===== src/rtl/ublock_pkg.sv =====
// Shared definitions for the uBlock round controller: FSM states,
// per-variant round counts and the default round-index width.
package ublock_pkg;

  typedef enum logic [1:0] {
    ST_IDLE  = 2'd0,
    ST_ROUND = 2'd1,
    ST_FINAL = 2'd2,
    ST_DONE  = 2'd3
  } state_e;

  localparam int NR_128_128 = 16;
  localparam int NR_128_256 = 24;
  localparam int NR_256_256 = 24;

  localparam int RIDX_W = 5;

endpackage


===== src/rtl/ublock_round_ctrl.sv =====
// Iterative-round sequencer for the unmasked uBlock core. Accepts a
// block/key load, steps the round datapath NR times, fires the final
// whitening-key addition and holds the result until it is consumed.
// Carries control only; the 128-bit state lives in the datapath.
module ublock_round_ctrl
  import ublock_pkg::state_e, ublock_pkg::ST_IDLE, ublock_pkg::ST_ROUND,
         ublock_pkg::ST_FINAL, ublock_pkg::ST_DONE, ublock_pkg::NR_128_128;
#(
  parameter int NR     = NR_128_128,
  parameter int RIDX_W = 5
) (
  input  logic              clk,
  input  logic              rst,
  input  logic              in_valid,
  output logic              in_ready,
  input  logic              dec,
  output logic              ld_state,
  output logic              ld_key,
  output logic              rnd_en,
  output logic              ks_en,
  output logic              fin_en,
  output logic [RIDX_W-1:0] rnd_idx,
  output logic              dir,
  output logic              busy,
  output logic              out_valid,
  input  logic              out_ready
);

  // The round index must be able to hold NR-1.
  if ((2 ** RIDX_W) < NR) begin : g_bad_ridx_w
    $error("RIDX_W too narrow for NR");
  end

  localparam logic [RIDX_W-1:0] LastIdx = RIDX_W'(NR - 1);

  state_e            r_state;
  state_e            w_state_nxt;
  logic [RIDX_W-1:0] r_rnd_idx;
  logic              r_dir;
  logic              w_accept;
  logic              w_last_round;

  // A finished block can hand over to the next one in the same cycle the
  // consumer takes the result, giving back-to-back throughput.
  assign in_ready     = (r_state == ST_IDLE) | ((r_state == ST_DONE) & out_ready);
  assign w_accept     = in_valid & in_ready;
  assign w_last_round = (r_rnd_idx == LastIdx);

  // The datapath samples plaintext and key on the same edge we accept.
  assign ld_state  = w_accept;
  assign ld_key    = w_accept;
  assign rnd_en    = (r_state == ST_ROUND);
  assign ks_en     = (r_state == ST_ROUND);
  assign fin_en    = (r_state == ST_FINAL);
  assign busy      = (r_state == ST_ROUND) | (r_state == ST_FINAL);
  assign out_valid = (r_state == ST_DONE);
  assign rnd_idx   = r_rnd_idx;
  assign dir       = r_dir;

  // Next-state decode for the block sequencer.
  always_comb begin
    // NOTE: default first so every path assigns w_state_nxt; a missing
    // branch would otherwise infer a latch.
    w_state_nxt = r_state;
    unique case (r_state)
      ST_IDLE:  if (w_accept) w_state_nxt = ST_ROUND;
      ST_ROUND: if (w_last_round) w_state_nxt = ST_FINAL;
      ST_FINAL: w_state_nxt = ST_DONE;
      ST_DONE: begin
        if (w_accept)       w_state_nxt = ST_ROUND;
        else if (out_ready) w_state_nxt = ST_IDLE;
      end
      default:  w_state_nxt = ST_IDLE;
    endcase
  end

  // State, round index and latched direction; reset abandons any block.
  always_ff @(posedge clk) begin
    // NOTE: non-blocking assignments so all registers update from the
    // same pre-edge values regardless of statement order.
    if (rst) begin
      r_state   <= ST_IDLE;
      r_rnd_idx <= '0;
      r_dir     <= 1'b0;
    end else begin
      r_state <= w_state_nxt;
      if (w_accept) begin
        r_rnd_idx <= '0;
        r_dir     <= dec;
      end else if ((r_state == ST_ROUND) && !w_last_round) begin
        r_rnd_idx <= r_rnd_idx + 1'b1;
      end
    end
  end

  // Loading, round and final-key strobes must never collide.
  a_strobe_excl: assert property (@(posedge clk) disable iff (rst)
    $onehot0({rnd_en, fin_en, ld_state}));

endmodule


===== config.mk =====
export PLATFORM = asap7
export DESIGN_NAME = ublock_round_ctrl
export DESIGN_NICKNAME = d
export VERILOG_FILES = /design/src/rtl/ublock_pkg.sv /design/src/rtl/ublock_round_ctrl.sv
export SDC_FILE = /design/constraint.sdc
export NUM_CORES = 1
export LEC_CHECK = 0
export BUFFER_PORTS_ARGS = -buffer_cell BUFx2_ASAP7_75t_R
export CAP_MARGIN = 40
export CORE_UTILIZATION = 43
export CORNER = TC
export CTS_BUF_LIST = BUFx16f_ASAP7_75t_R
export CTS_CLUSTER_DIAMETER = 40
export DETAILED_ROUTE_END_ITERATION = 10
export GPL_TIMING_DRIVEN = 1
export PLACE_DENSITY = 0.85
export SYNTH_ARGS = -nofsm -noshare
export SYNTH_HDL_FRONTEND = slang
export SYNTH_SLANG_ARGS = --single-unit

===== constraint.sdc =====
# times in ps, capacitances in fF
create_clock -name clk -period 235 [get_ports clk]
set_clock_uncertainty 20 [all_clocks]
set_input_delay 47 -clock clk [delete_from_list [all_inputs] [get_ports clk]]
set_output_delay 47 -clock clk [all_outputs]
set_load 0.5 [all_outputs]

# After elaboration in Yosys (flattened, before gate mapping)
# Index checks and enable logic that the tools add are counted.
[classes] n_bitwise=4 shift=0 add_sub_neg=1 n_eq_ne=7 n_reduce_logical=5 n_div=0 magnitude_cmp=0 n_mux=5 mul=0
[ops] operator="two-way mux 2 bit" n=4
[ops] operator="one-hot mux 2 bit (4 select lines)" n=1
[ops] operator="adder 5 x 1 -> 5 bit (second input constant)" n=1
[ops] operator="== test 5 x 4 -> 1 bit (second input constant)" n=1
[ops] operator="== test 2 bit (second input constant)" n=2
[ops] operator="!= test 3 x 2 -> 1 bit (second input constant)" n=1
[ops] operator="AND reduction 3 bit" n=1
[ops] operator="bitwise AND 1 bit" n=2
[ops] operator="== test 2 x 1 -> 1 bit (second input constant)" n=1
[ops] operator="zero test 2 bit" n=1
[ops] operator="!= test 2 x 1 -> 1 bit (second input constant)" n=1
[ops] operator="!= test 2 bit (second input constant)" n=1
[ops] operator="OR 1 bit" n=2
[ops] operator="OR reduction 2 bit" n=1
[ops] operator="logical AND 1 bit" n=1
[ops] operator="zero test 1 bit" n=1
[word_totals] romBits=0 inputBits=5 mem_count=0 word_cells=25 mem_bits_rw=0 out_inout_bits=14 ff_bits=8 latchBits=0

# Longest topological paths before layout
# Gate-level depths: netlist (run 1).
[depth] depth_word=6 depth_mapped=5 depth_no_buf=4

# Least setup slack after synthesis (run 1)
# OpenSTA, ideal clock, no wires.
[synth_path] kind="reg2out" start="reg r_state[1]" end="out ld_state" required_ps=168.0 arrival_ps=169.0 stages_incl_launch_ff=6 path_slack_ps=-1.0 n_path_buf=2 path_cell_list="DFFHQNx1 -> BUFx6f -> INVx4 -> AND4x2 -> OR2x6 -> BUFx2"
[synth_via] elab_chain_len=4 elab_cells_between_ends=5 cone_classes="eq/ne: 1; bitwise: 3; reduce/logical: 1"
[synth_rtl] item="start, declared" line_no="ublock_round_ctrl.sv:36" rtl="state_e r_state;"
[synth_rtl] item="start signal, assigned" line_no="ublock_round_ctrl.sv:86" rtl="r_state <= w_state_nxt;"
[synth_rtl] item="== test 2 bit" line_no="ublock_round_ctrl.sv:45" rtl="assign in_ready = (r_state == ST_IDLE) | ((r_state == ST_DONE) & out_ready);"
[synth_rtl] item="bitwise AND 1 bit" line_no="ublock_round_ctrl.sv:45"
[synth_rtl] item="OR 1 bit (*)" line_no="ublock_round_ctrl.sv:45"
[synth_rtl] item="bitwise AND 1 bit (*)" line_no="ublock_round_ctrl.sv:46" rtl="assign w_accept = in_valid & in_ready;"
[synth_rtl] item="end, declared" line_no="ublock_round_ctrl.sv:17" rtl="output logic ld_state,"
# Every way passes the cells marked *; elsewhere a longest branch is shown, timed or not.

# Final worst setup path (run 1)
[layout_path] start="reg r_state[1]" end="out in_ready"
[layout_via] elab_chain_len=3 elab_cells_between_ends=4 cone_classes="eq/ne: 1; bitwise: 2; reduce/logical: 1"
[layout_rtl] item="== test 2 bit" line_no="ublock_round_ctrl.sv:45"
[layout_rtl] item="bitwise AND 1 bit" line_no="ublock_round_ctrl.sv:45"
[layout_rtl] item="OR 1 bit (*)" line_no="ublock_round_ctrl.sv:45"
[layout_rtl] item="end, declared" line_no="ublock_round_ctrl.sv:15" rtl="output logic in_ready,"
# Marks and branches as above.

==> results.sh, run 1 <==
export IMPL_status="complete, but fails checks"
export IMPL_violations="negative setup slack"
export IMPL_grt_max_degree=6
export IMPL_whs_ps=11.8
export IMPL_cts_sinks=8
export IMPL_start_util_pct=46.1
export IMPL_leakagePower_nw=12.5
export IMPL_p_switching_uw=29.2
export IMPL_yosysWarningCount=1
export IMPL_die_h_um=6.03
export IMPL_fin_area_um2=11.3
export IMPL_cts_tree="done"
export IMPL_drive_above_1_share_pct=58.4
export IMPL_p_int_uw=144
export IMPL_synthFlopType="DFFHQNx1"
export IMPL_drt_pass1_iterations=2
export IMPL_fin_crit_ps=258
export IMPL_synth_top_cell_by_area="DFFHQNx1"
export IMPL_avgSynthCellArea_um2=0.120
export IMPL_netlist_area_leader_share_pct=33.5
export IMPL_worstPathRequired_ps=168
export IMPL_ys_ff_latch=8
export IMPL_crit_path_start_kind="flop"
export IMPL_async_reset_ff_share_pct=0
export IMPL_critPathMaxFanout=5
export IMPL_root_buffer="BUFx16f"
export IMPL_detail_route_wl_per_cell_um=1.22
export IMPL_route_detailed_drc=0
export IMPL_max_freq_ghz=3.88
export IMPL_placed_area_um2=9.37
export IMPL_rsz0062_at_grt="true"
export IMPL_setup_ws_ps=-22.9
export IMPL_ant_nets=0
export IMPL_track_usage_pct=5.13
export IMPL_path_clk_slew_ps=7
export IMPL_slew_violations=0
export IMPL_setup_viol=8
export IMPL_clk_latency_ps=34
export IMPL_slew_headroom_pct=85.7
export IMPL_postSynthCellCount=58
export IMPL_hpwl_um=107
export IMPL_die_w_um=6.03
export IMPL_area_growth_pct=62.3
export IMPL_h_tree_depth=1
export IMPL_max_clock_path_buffers=2
export IMPL_seqPwrFrac_pct=25.2
export IMPL_peakVddDrop_v=0.00734
export IMPL_tightest_slew_ps=45.8
export IMPL_holdCritPathClass="input pin to flop"
export IMPL_core_um2=15.1
export IMPL_criticalPathCategory="flop to output pin"
export IMPL_grt_pass1_wl_um=231
export IMPL_grt_overflow_total=0
export IMPL_power_density_nw_per_um2=15300
export IMPL_fillers=67
export IMPL_gp_congestion=0.525
export IMPL_num_vias=608
export IMPL_dieArea_um2=36.3
export IMPL_diodes=0
export IMPL_swShare_pct=16.9
export IMPL_power_frac_clock_pct=62.8
export IMPL_cap_violations=0
export IMPL_drt_initial_drc_count=14
export IMPL_grt_pass1_vias=574
export IMPL_comb_power_share_pct=12.0
export IMPL_ios=19
export IMPL_io_buffers=18
export IMPL_yosysUniqueCellTypes=22
export IMPL_netlist_area_um2=6.97
export IMPL_synth_most_common_cell="INVx1"
export IMPL_cts_buffers_inserted=3
export IMPL_tns_ps=-127
export IMPL_ys_top_cells_by_area="DFFHQNx1 (33%), OA211x2 (8.4%), OR3x1 (6.3%)"
export IMPL_final_nets=96
export IMPL_final_hold_violation_count=0
export IMPL_fin_crit_sh_pct=110
export IMPL_worst_endpoint_arrival_ps=191
export IMPL_viasPerCell=5.20
export IMPL_routed_wl_um=143
export IMPL_ys_seq_area_share_pct=33.5
export IMPL_synth_common_cells="INVx1 (9), DFFHQNx1 (8), OA211x2 (5), OR3x1 (5), NAND2x1 (4)"
export IMPL_hold_buffers=0
export IMPL_cp_end_kind="output pin"
export IMPL_syn_nets=63
export IMPL_row_count=14
==> layout make-up <==
class | instances | area [um2] | area share [%]
Inverter | 11 | 0.554 | 4.90
Clock buffer | 3 | 0.962 | 8.51
Timing Repair Buffer | 32 | 2.93 | 25.9
Sequential cell | 8 | 2.33 | 20.6
Tap cell | 28 | 0.816 | 7.22
Multi-Input combinational cell | 35 | 3.72 | 32.9
==> kinds of logic after synthesis <==
group / count (synthesis) / share of synthesized area (%)
AND/OR/NAND/NOR: 24 / 35.6
buffers and inverters: 15 / 14.0
AO/OA/AOI/OAI: 11 / 16.9
flip-flops: 8 / 33.5
==> path summary, 6_finish.rpt <==
check / from / slack (ps) / cells after the start / to
setup / recovery: r_state[1]$_SDFFE_PP0P_ / -23 / 4 / in_ready
hold / removal: rst / 12 / 2 / r_state[1]$_SDFFE_PP0P_
setup reg to reg: r_state[1]$_SDFFE_PP0P_ / 5 / 5 / r_state[0]$_SDFFE_PP0P_
hold reg to reg: rnd_idx[4]$_SDFFE_PP0P_ / 52 / 2 / rnd_idx[4]$_SDFFE_PP0P_
==> critical path: stages (launching register included) <==
cell and delay, ps:
DFFHQNx1 63, BUFx3 33, OR3x1 31, NAND2x1 12
BUFx3 17
==> registers in the layout, summed over array words and instances (netlist names) <==
name     count
rnd_idx      5
r_state      2
dir          1
==> power by group through the flow <==
stage / registers [mW] / logic, mW / clock network (mW)
floorplan: 0.0438 / 0.0108 / 0
global placement: 0.0441 / 0.0162 / 0
detailed placement: 0.0442 / 0.0163 / 0
CTS: 0.0435 / 0.0192 / 0.110
global route: 0.0436 / 0.0217 / 0.111
finish: 0.0435 / 0.0208 / 0.109
==> layer usage <==
metal / global-route usage [%] / wire length, um / up-vias / part of all wire, %
M1: - / - / 252 / -
M2: 9.57 / 56 / 311 / 39
M3: 9.41 / 62 / 33 / 43
M4: 3.58 / 15 / 12 / 10
M5: 2.82 / 8 / 0 / 5.6
M6: 0 / 0 / 0 / 0
M7: 0 / 0 / - / 0
==> timing repair <==
item	in CTS	in global routing
setup endpoints to repair	7	10
hold endpoints to repair	0	0
pin swaps	5	2
resized for setup	7	5
setup buffers	5	1
cloned	0	0
==> layout by cell type, fill, tap and decap left out, drive strengths merged <==
master,count
OR5,1
OR2,3
OA211,5
OR3,6
AO21,3
NAND2,4
AND3,4
OA21,1
NOR3,1
BUF,35
DFFHQN,8
OAI21,2
INV,11
AND2,2
NOR2,2
AND4,1
==> stage by stage <==
| step | power (mW) | instances | worst slack, ps | utilization [%] |
|---|---|---|---|---|
| after floorplan | 0.0546 | 58 | -0.190 | - |
| after global placement | 0.0603 | 108 | 8.65 | 62.1 |
| after detailed placement | 0.0604 | 108 | 6.47 | 62.1 |
| after CTS | 0.172 | 116 | -22.4 | 73.0 |
| after global routing | 0.177 | 117 | -25.5 | 74.9 |
| final | 0.173 | 117 | -22.9 | 74.9 |
(Power assumes the default switching activity.)
==> run 2: changes to the inputs <==
CORE_AREA = 1 1 5.1 5.3   (was unset)
CORE_UTILIZATION = unset   (was 43)
DIE_AREA = 0 0 6.1 6.3   (was unset)
PLACE_DENSITY = 0.82   (was 0.85)
clock period = 242 ps   (was 235 ps; I/O delays follow)
==> results.sh, run 2 (synthesized netlist as in run 1, its figures left out) <==
export IMPL_worst_endpoint_arrival_ps=200
export IMPL_setup_viol=7
export IMPL_drt_pass1_iterations=2
export IMPL_ios=19
export IMPL_cts_tree="done"
export IMPL_die_w_um=6.10
export IMPL_routed_wl_um=141
export IMPL_drt_initial_drc_count=4
export IMPL_area_growth_pct=58.0
export IMPL_clk_latency_ps=34
export IMPL_criticalPathCategory="flop to output pin"
export IMPL_viasPerCell=5.22
export IMPL_grt_pass1_wl_um=249
export IMPL_route_detailed_drc=0
export IMPL_leakagePower_nw=12.0
export IMPL_slew_violations=0
export IMPL_cts_buffers_inserted=3
export IMPL_violations="negative setup slack"
export IMPL_power_density_nw_per_um2=15100
export IMPL_ant_nets=0
export IMPL_diodes=0
export IMPL_slew_headroom_pct=82.2
export IMPL_whs_ps=14.0
export IMPL_dieArea_um2=38.4
export IMPL_final_nets=93
export IMPL_layout_common_cells="BUFx2 (13), BUFx3 (12), INVx1 (9)"
export IMPL_num_vias=606
export IMPL_fin_crit_sh_pct=111
export IMPL_grt_pass1_vias=608
export IMPL_power_uw=166
export IMPL_drive_above_1_share_pct=57.0
export IMPL_detail_route_wl_per_cell_um=1.22
export IMPL_setup_ws_ps=-26.4
export IMPL_fin_crit_ps=268
export IMPL_cts_sinks=8
export IMPL_fin_area_um2=11.0
export IMPL_fillers=83
export IMPL_core_um2=16.4
export IMPL_rsz0062_at_grt="true"
export IMPL_gp_congestion=0.494
export IMPL_peakVddDrop_v=0.00721
export IMPL_die_h_um=6.30
export IMPL_path_clk_slew_ps=7
export IMPL_multi_input_area_um2=3.72
export IMPL_grt_overflow_total=0
export IMPL_critPathMaxFanout=5
export IMPL_cp_end_kind="output pin"
export IMPL_track_usage_pct=5.18
export IMPL_final_hold_violation_count=0
export IMPL_max_clock_path_buffers=2
export IMPL_cp_startpoint="r_state[1]$_SDFFE_PP0P_"
export IMPL_cap_violations=0
export IMPL_placed_area_um2=9.16
export IMPL_io_buffers=18
export IMPL_row_count=15
export IMPL_worstPathRequired_ps=174
export IMPL_final_common_cell="BUFx2"
export IMPL_largest_reg_flops=5
export IMPL_status="complete, but fails checks"
export IMPL_seqCellArea_um2=2.33
export IMPL_tightest_slew_ps=57.0
export IMPL_h_tree_depth=1
export IMPL_root_buffer="BUFx16f"
export IMPL_worstHoldStart="rst"
export IMPL_max_freq_ghz=3.73
export IMPL_r2r_start="r_state[0]$_SDFFE_PP0P_"
export IMPL_hpwl_um=107
export IMPL_holdCritPathClass="input pin to flop"
export IMPL_crit_path_start_kind="flop"
export IMPL_start_util_pct=42.5
export IMPL_grt_max_degree=6
==> run 2: cell count changes in the layout (fill, tap and decap cells not counted) <==
cell and change:
BUFx2 +2, INVx3 -1, BUFx3 -4, BUFx6f -1, INVx2 +1
==> run 2: stage by stage <==
| step | util (%) | setup TNS [ps] | worst slack (ps) | std cells |
|---|---|---|---|---|
| 6_report | 67.1 | -103 | -26.4 | 116 |
| 5_1_grt | 67.1 | -144 | -31.5 | 116 |
| 4_1_cts | 65.1 | -95.1 | -24.0 | 115 |
| 3_5_place_dp | 55.8 | 0 | 11.7 | 107 |
| 3_3_place_gp | 55.8 | 0 | 13.3 | 107 |
| 2_1_floorplan | - | 0 | 4.60 | 58 |
==> run 2: final cells by class <==
cell class | instances | area share [%]
inverters | 11 | 4.90
multi-input cells | 35 | 33.8
clock buffers | 3 | 8.74
well taps | 30 | 7.95
repair buffers | 29 | 23.4
flip-flops and latches | 8 | 21.2
==> run 2: routing by layer <==
metal  vias to the layer above  track usage (%)  routed length [um]
M7                           -                0                   0
M6                           0                0                   0
M5                           0             2.39                   4
M4                          12             2.98                  16
M3                          47             10.1                  68
M2                         301             10.0                  52
M1                         246                -                   -
==> run 2: timing repair <==
action / in CTS / in global routing
cloned: 0 / 0
hold buffers: 0 / 0
pin swaps: 3 / 7
endpoints found under the setup margin: 4 / 9
resized for setup: 5 / 5
setup buffers: 5 / 4
==> run 2: path summary, 6_finish.rpt <==
kind,to,slack (ps),cells past startpoint
setup / recovery,ld_state,-26,4
setup reg to reg,rnd_idx[3]$_SDFFE_PP0P_,-3,5
hold reg to reg,rnd_idx[4]$_SDFFE_PP0P_,53,2
hold / removal,r_state[1]$_SDFFE_PP0P_,14,2
==> run 2: critical path: stages, from the launching register on <==
cell and delay (ps):
DFFHQNx1 69, INVx4 18, AND4x2 38, OR2x6 24
BUFx6f 15
==> run 2: power breakdown <==
| part | switching [mW] | internal (mW) |
|---|---|---|
| clock | 0.0211 | 0.0854 |
| combinational | 0.00688 | 0.0106 |
| sequential | 0.000940 | 0.0413 |
| total | 0.0289 | 0.137 |
==> run 3: changes to the inputs <==
CORE_AREA = unset   (was 1 1 5.1 5.3)
CORE_UTILIZATION = 43   (was unset)
DIE_AREA = unset   (was 0 0 6.1 6.3)
PLACE_DENSITY = 0.85   (was 0.82)
clock period = 245 ps   (was 242 ps; I/O delays follow)
==> results.sh, run 3 (synthesized netlist as in run 1, its figures left out) <==
export IMPL_status="complete, but fails checks"
export IMPL_violations="negative setup slack"
export IMPL_tns_ps=-101
export IMPL_fin_area_um2=11.2
export IMPL_path_clk_slew_ps=7
export IMPL_max_freq_ghz=3.77
export IMPL_cp_end_kind="output pin"
export IMPL_detail_route_wl_per_cell_um=1.32
export IMPL_swShare_pct=17.8
export IMPL_slew_violations=0
export IMPL_cts_sinks=8
export IMPL_routed_wl_um=152
export IMPL_final_common_cell="BUFx2"
export IMPL_crit_path_start_kind="flop"
export IMPL_max_clock_path_buffers=2
export IMPL_core_um2=15.1
export IMPL_diodes=0
export IMPL_comb_power_share_pct=10.1
export IMPL_die_w_um=6.03
export IMPL_critPathMaxFanout=4
export IMPL_whs_ps=12.9
export IMPL_hpwl_um=109
export IMPL_clk_latency_ps=34
export IMPL_h_tree_depth=1
export IMPL_fin_crit_ps=265
export IMPL_place_worst_setup_slack_ps=7.74
export IMPL_cts_tree="done"
export IMPL_tightest_slew_ps=57.0
export IMPL_row_count=14
export IMPL_setup_ws_ps=-20.2
export IMPL_fin_util_pct=73.8
export IMPL_grt_pass1_vias=571
export IMPL_gp_congestion=0.488
export IMPL_cts_buffers_inserted=3
export IMPL_dp_cells=104
export IMPL_start_util_pct=46.1
export IMPL_area_growth_pct=60.0
export IMPL_power_density_nw_per_um2=14700
export IMPL_criticalPathCategory="flop to output pin"
export IMPL_p_switching_uw=29.2
export IMPL_die_h_um=6.03
export IMPL_layout_common_cells="BUFx2 (14), BUFx3 (11), INVx1 (9)"
export IMPL_ios=19
export IMPL_largest_reg_flops=5
export IMPL_seqPwrFrac_pct=25.5
export IMPL_dieArea_um2=36.3
export IMPL_peakVddDrop_v=0.00405
export IMPL_ant_nets=0
export IMPL_final_cells=115
export IMPL_root_buffer="BUFx16f"
export IMPL_grt_pass1_wl_um=236
export IMPL_final_hold_violation_count=0
export IMPL_p_int_uw=135
export IMPL_grt_max_degree=7
export IMPL_fin_crit_sh_pct=108
export IMPL_route_detailed_drc=0
export IMPL_drt_initial_drc_count=23
export IMPL_drive_above_1_share_pct=59.8
export IMPL_leakagePower_nw=12.7
export IMPL_rsz0062_at_grt="true"
export IMPL_drt_pass1_iterations=2
export IMPL_io_buffers=18
export IMPL_holdCritPathClass="input pin to flop"
export IMPL_placed_area_um2=9.01
export IMPL_final_nets=94
export IMPL_worstPathRequired_ps=176
export IMPL_viasPerCell=5.34
export IMPL_power_frac_clock_pct=64.4
export IMPL_cap_violations=0
export IMPL_worst_endpoint_arrival_ps=196
export IMPL_num_vias=614
export IMPL_grt_overflow_total=0
export IMPL_slew_headroom_pct=82.2
export IMPL_power_uw=164
export IMPL_setup_viol=8
export IMPL_track_usage_pct=5.46
-- run 3: cell types whose count changed in the layout (fill, tap and decap cells not counted), sizes merged --
| cell | change |
|---|---|
| BUF | +1 |
-- run 3: power groups by stage --
stage                     clock (mW)  sequential, mW  combinational [mW]
after CTS                      0.106          0.0418              0.0163
final                          0.106          0.0418              0.0165
after global placement             0          0.0426              0.0141
after global routing           0.108          0.0419              0.0174
after floorplan                    0          0.0420             0.00973
after detailed placement           0          0.0426              0.0143
-- run 3: path summary, 6_finish.rpt --
check | startpoint | to | slack [ps] | cells after the start
max reg2reg | r_state[0]$_SDFFE_PP0P_ | rnd_idx[3]$_SDFFE_PP0P_ | -5 | 6
max | r_state[1]$_SDFFE_PP0P_ | in_ready | -20 | 4
min reg2reg | rnd_idx[4]$_SDFFE_PP0P_ | rnd_idx[4]$_SDFFE_PP0P_ | 53 | 2
min | rst | r_state[1]$_SDFFE_PP0P_ | 13 | 2
-- run 3: area by class of cell --
type	instances	area [um2]
Sequential cell	8	2.35
Inverter	11	0.539
Clock buffer	3	0.962
Multi-Input combinational cell	35	3.78
Fill cell	75	3.95
Tap cell	28	0.816
Timing Repair Buffer	30	2.71
-- run 3: per-layer routing --
| metal | share of wire, % | vias to the layer above | GRT usage (%) | wire [um] |
|---|---|---|---|---|
| M7 | 0 | - | 0 | 0 |
| M6 | 0 | 0 | 0 | 0 |
| M5 | 5.9 | 0 | 3.44 | 9 |
| M4 | 11 | 19 | 3.22 | 16 |
| M3 | 48 | 41 | 9.87 | 73 |
| M2 | 36 | 306 | 10.5 | 54 |
| M1 | - | 248 | - | - |
-- run 3: what timing repair did --
| item | CTS | global route |
|---|---|---|
| hold buffers | 0 | 0 |
| gates resized for setup | 5 | 6 |
| endpoints found under the setup margin | 5 | 9 |
| pin swaps | 1 | 3 |
| setup buffers | 5 | 3 |
-- run 3: worst max-delay path, cell delays in order (launching register included) --
cell	delay [ps]
DFFHQNx2	70
BUFx3	29
OR3x1	32
NAND2x1	12
BUFx2	18
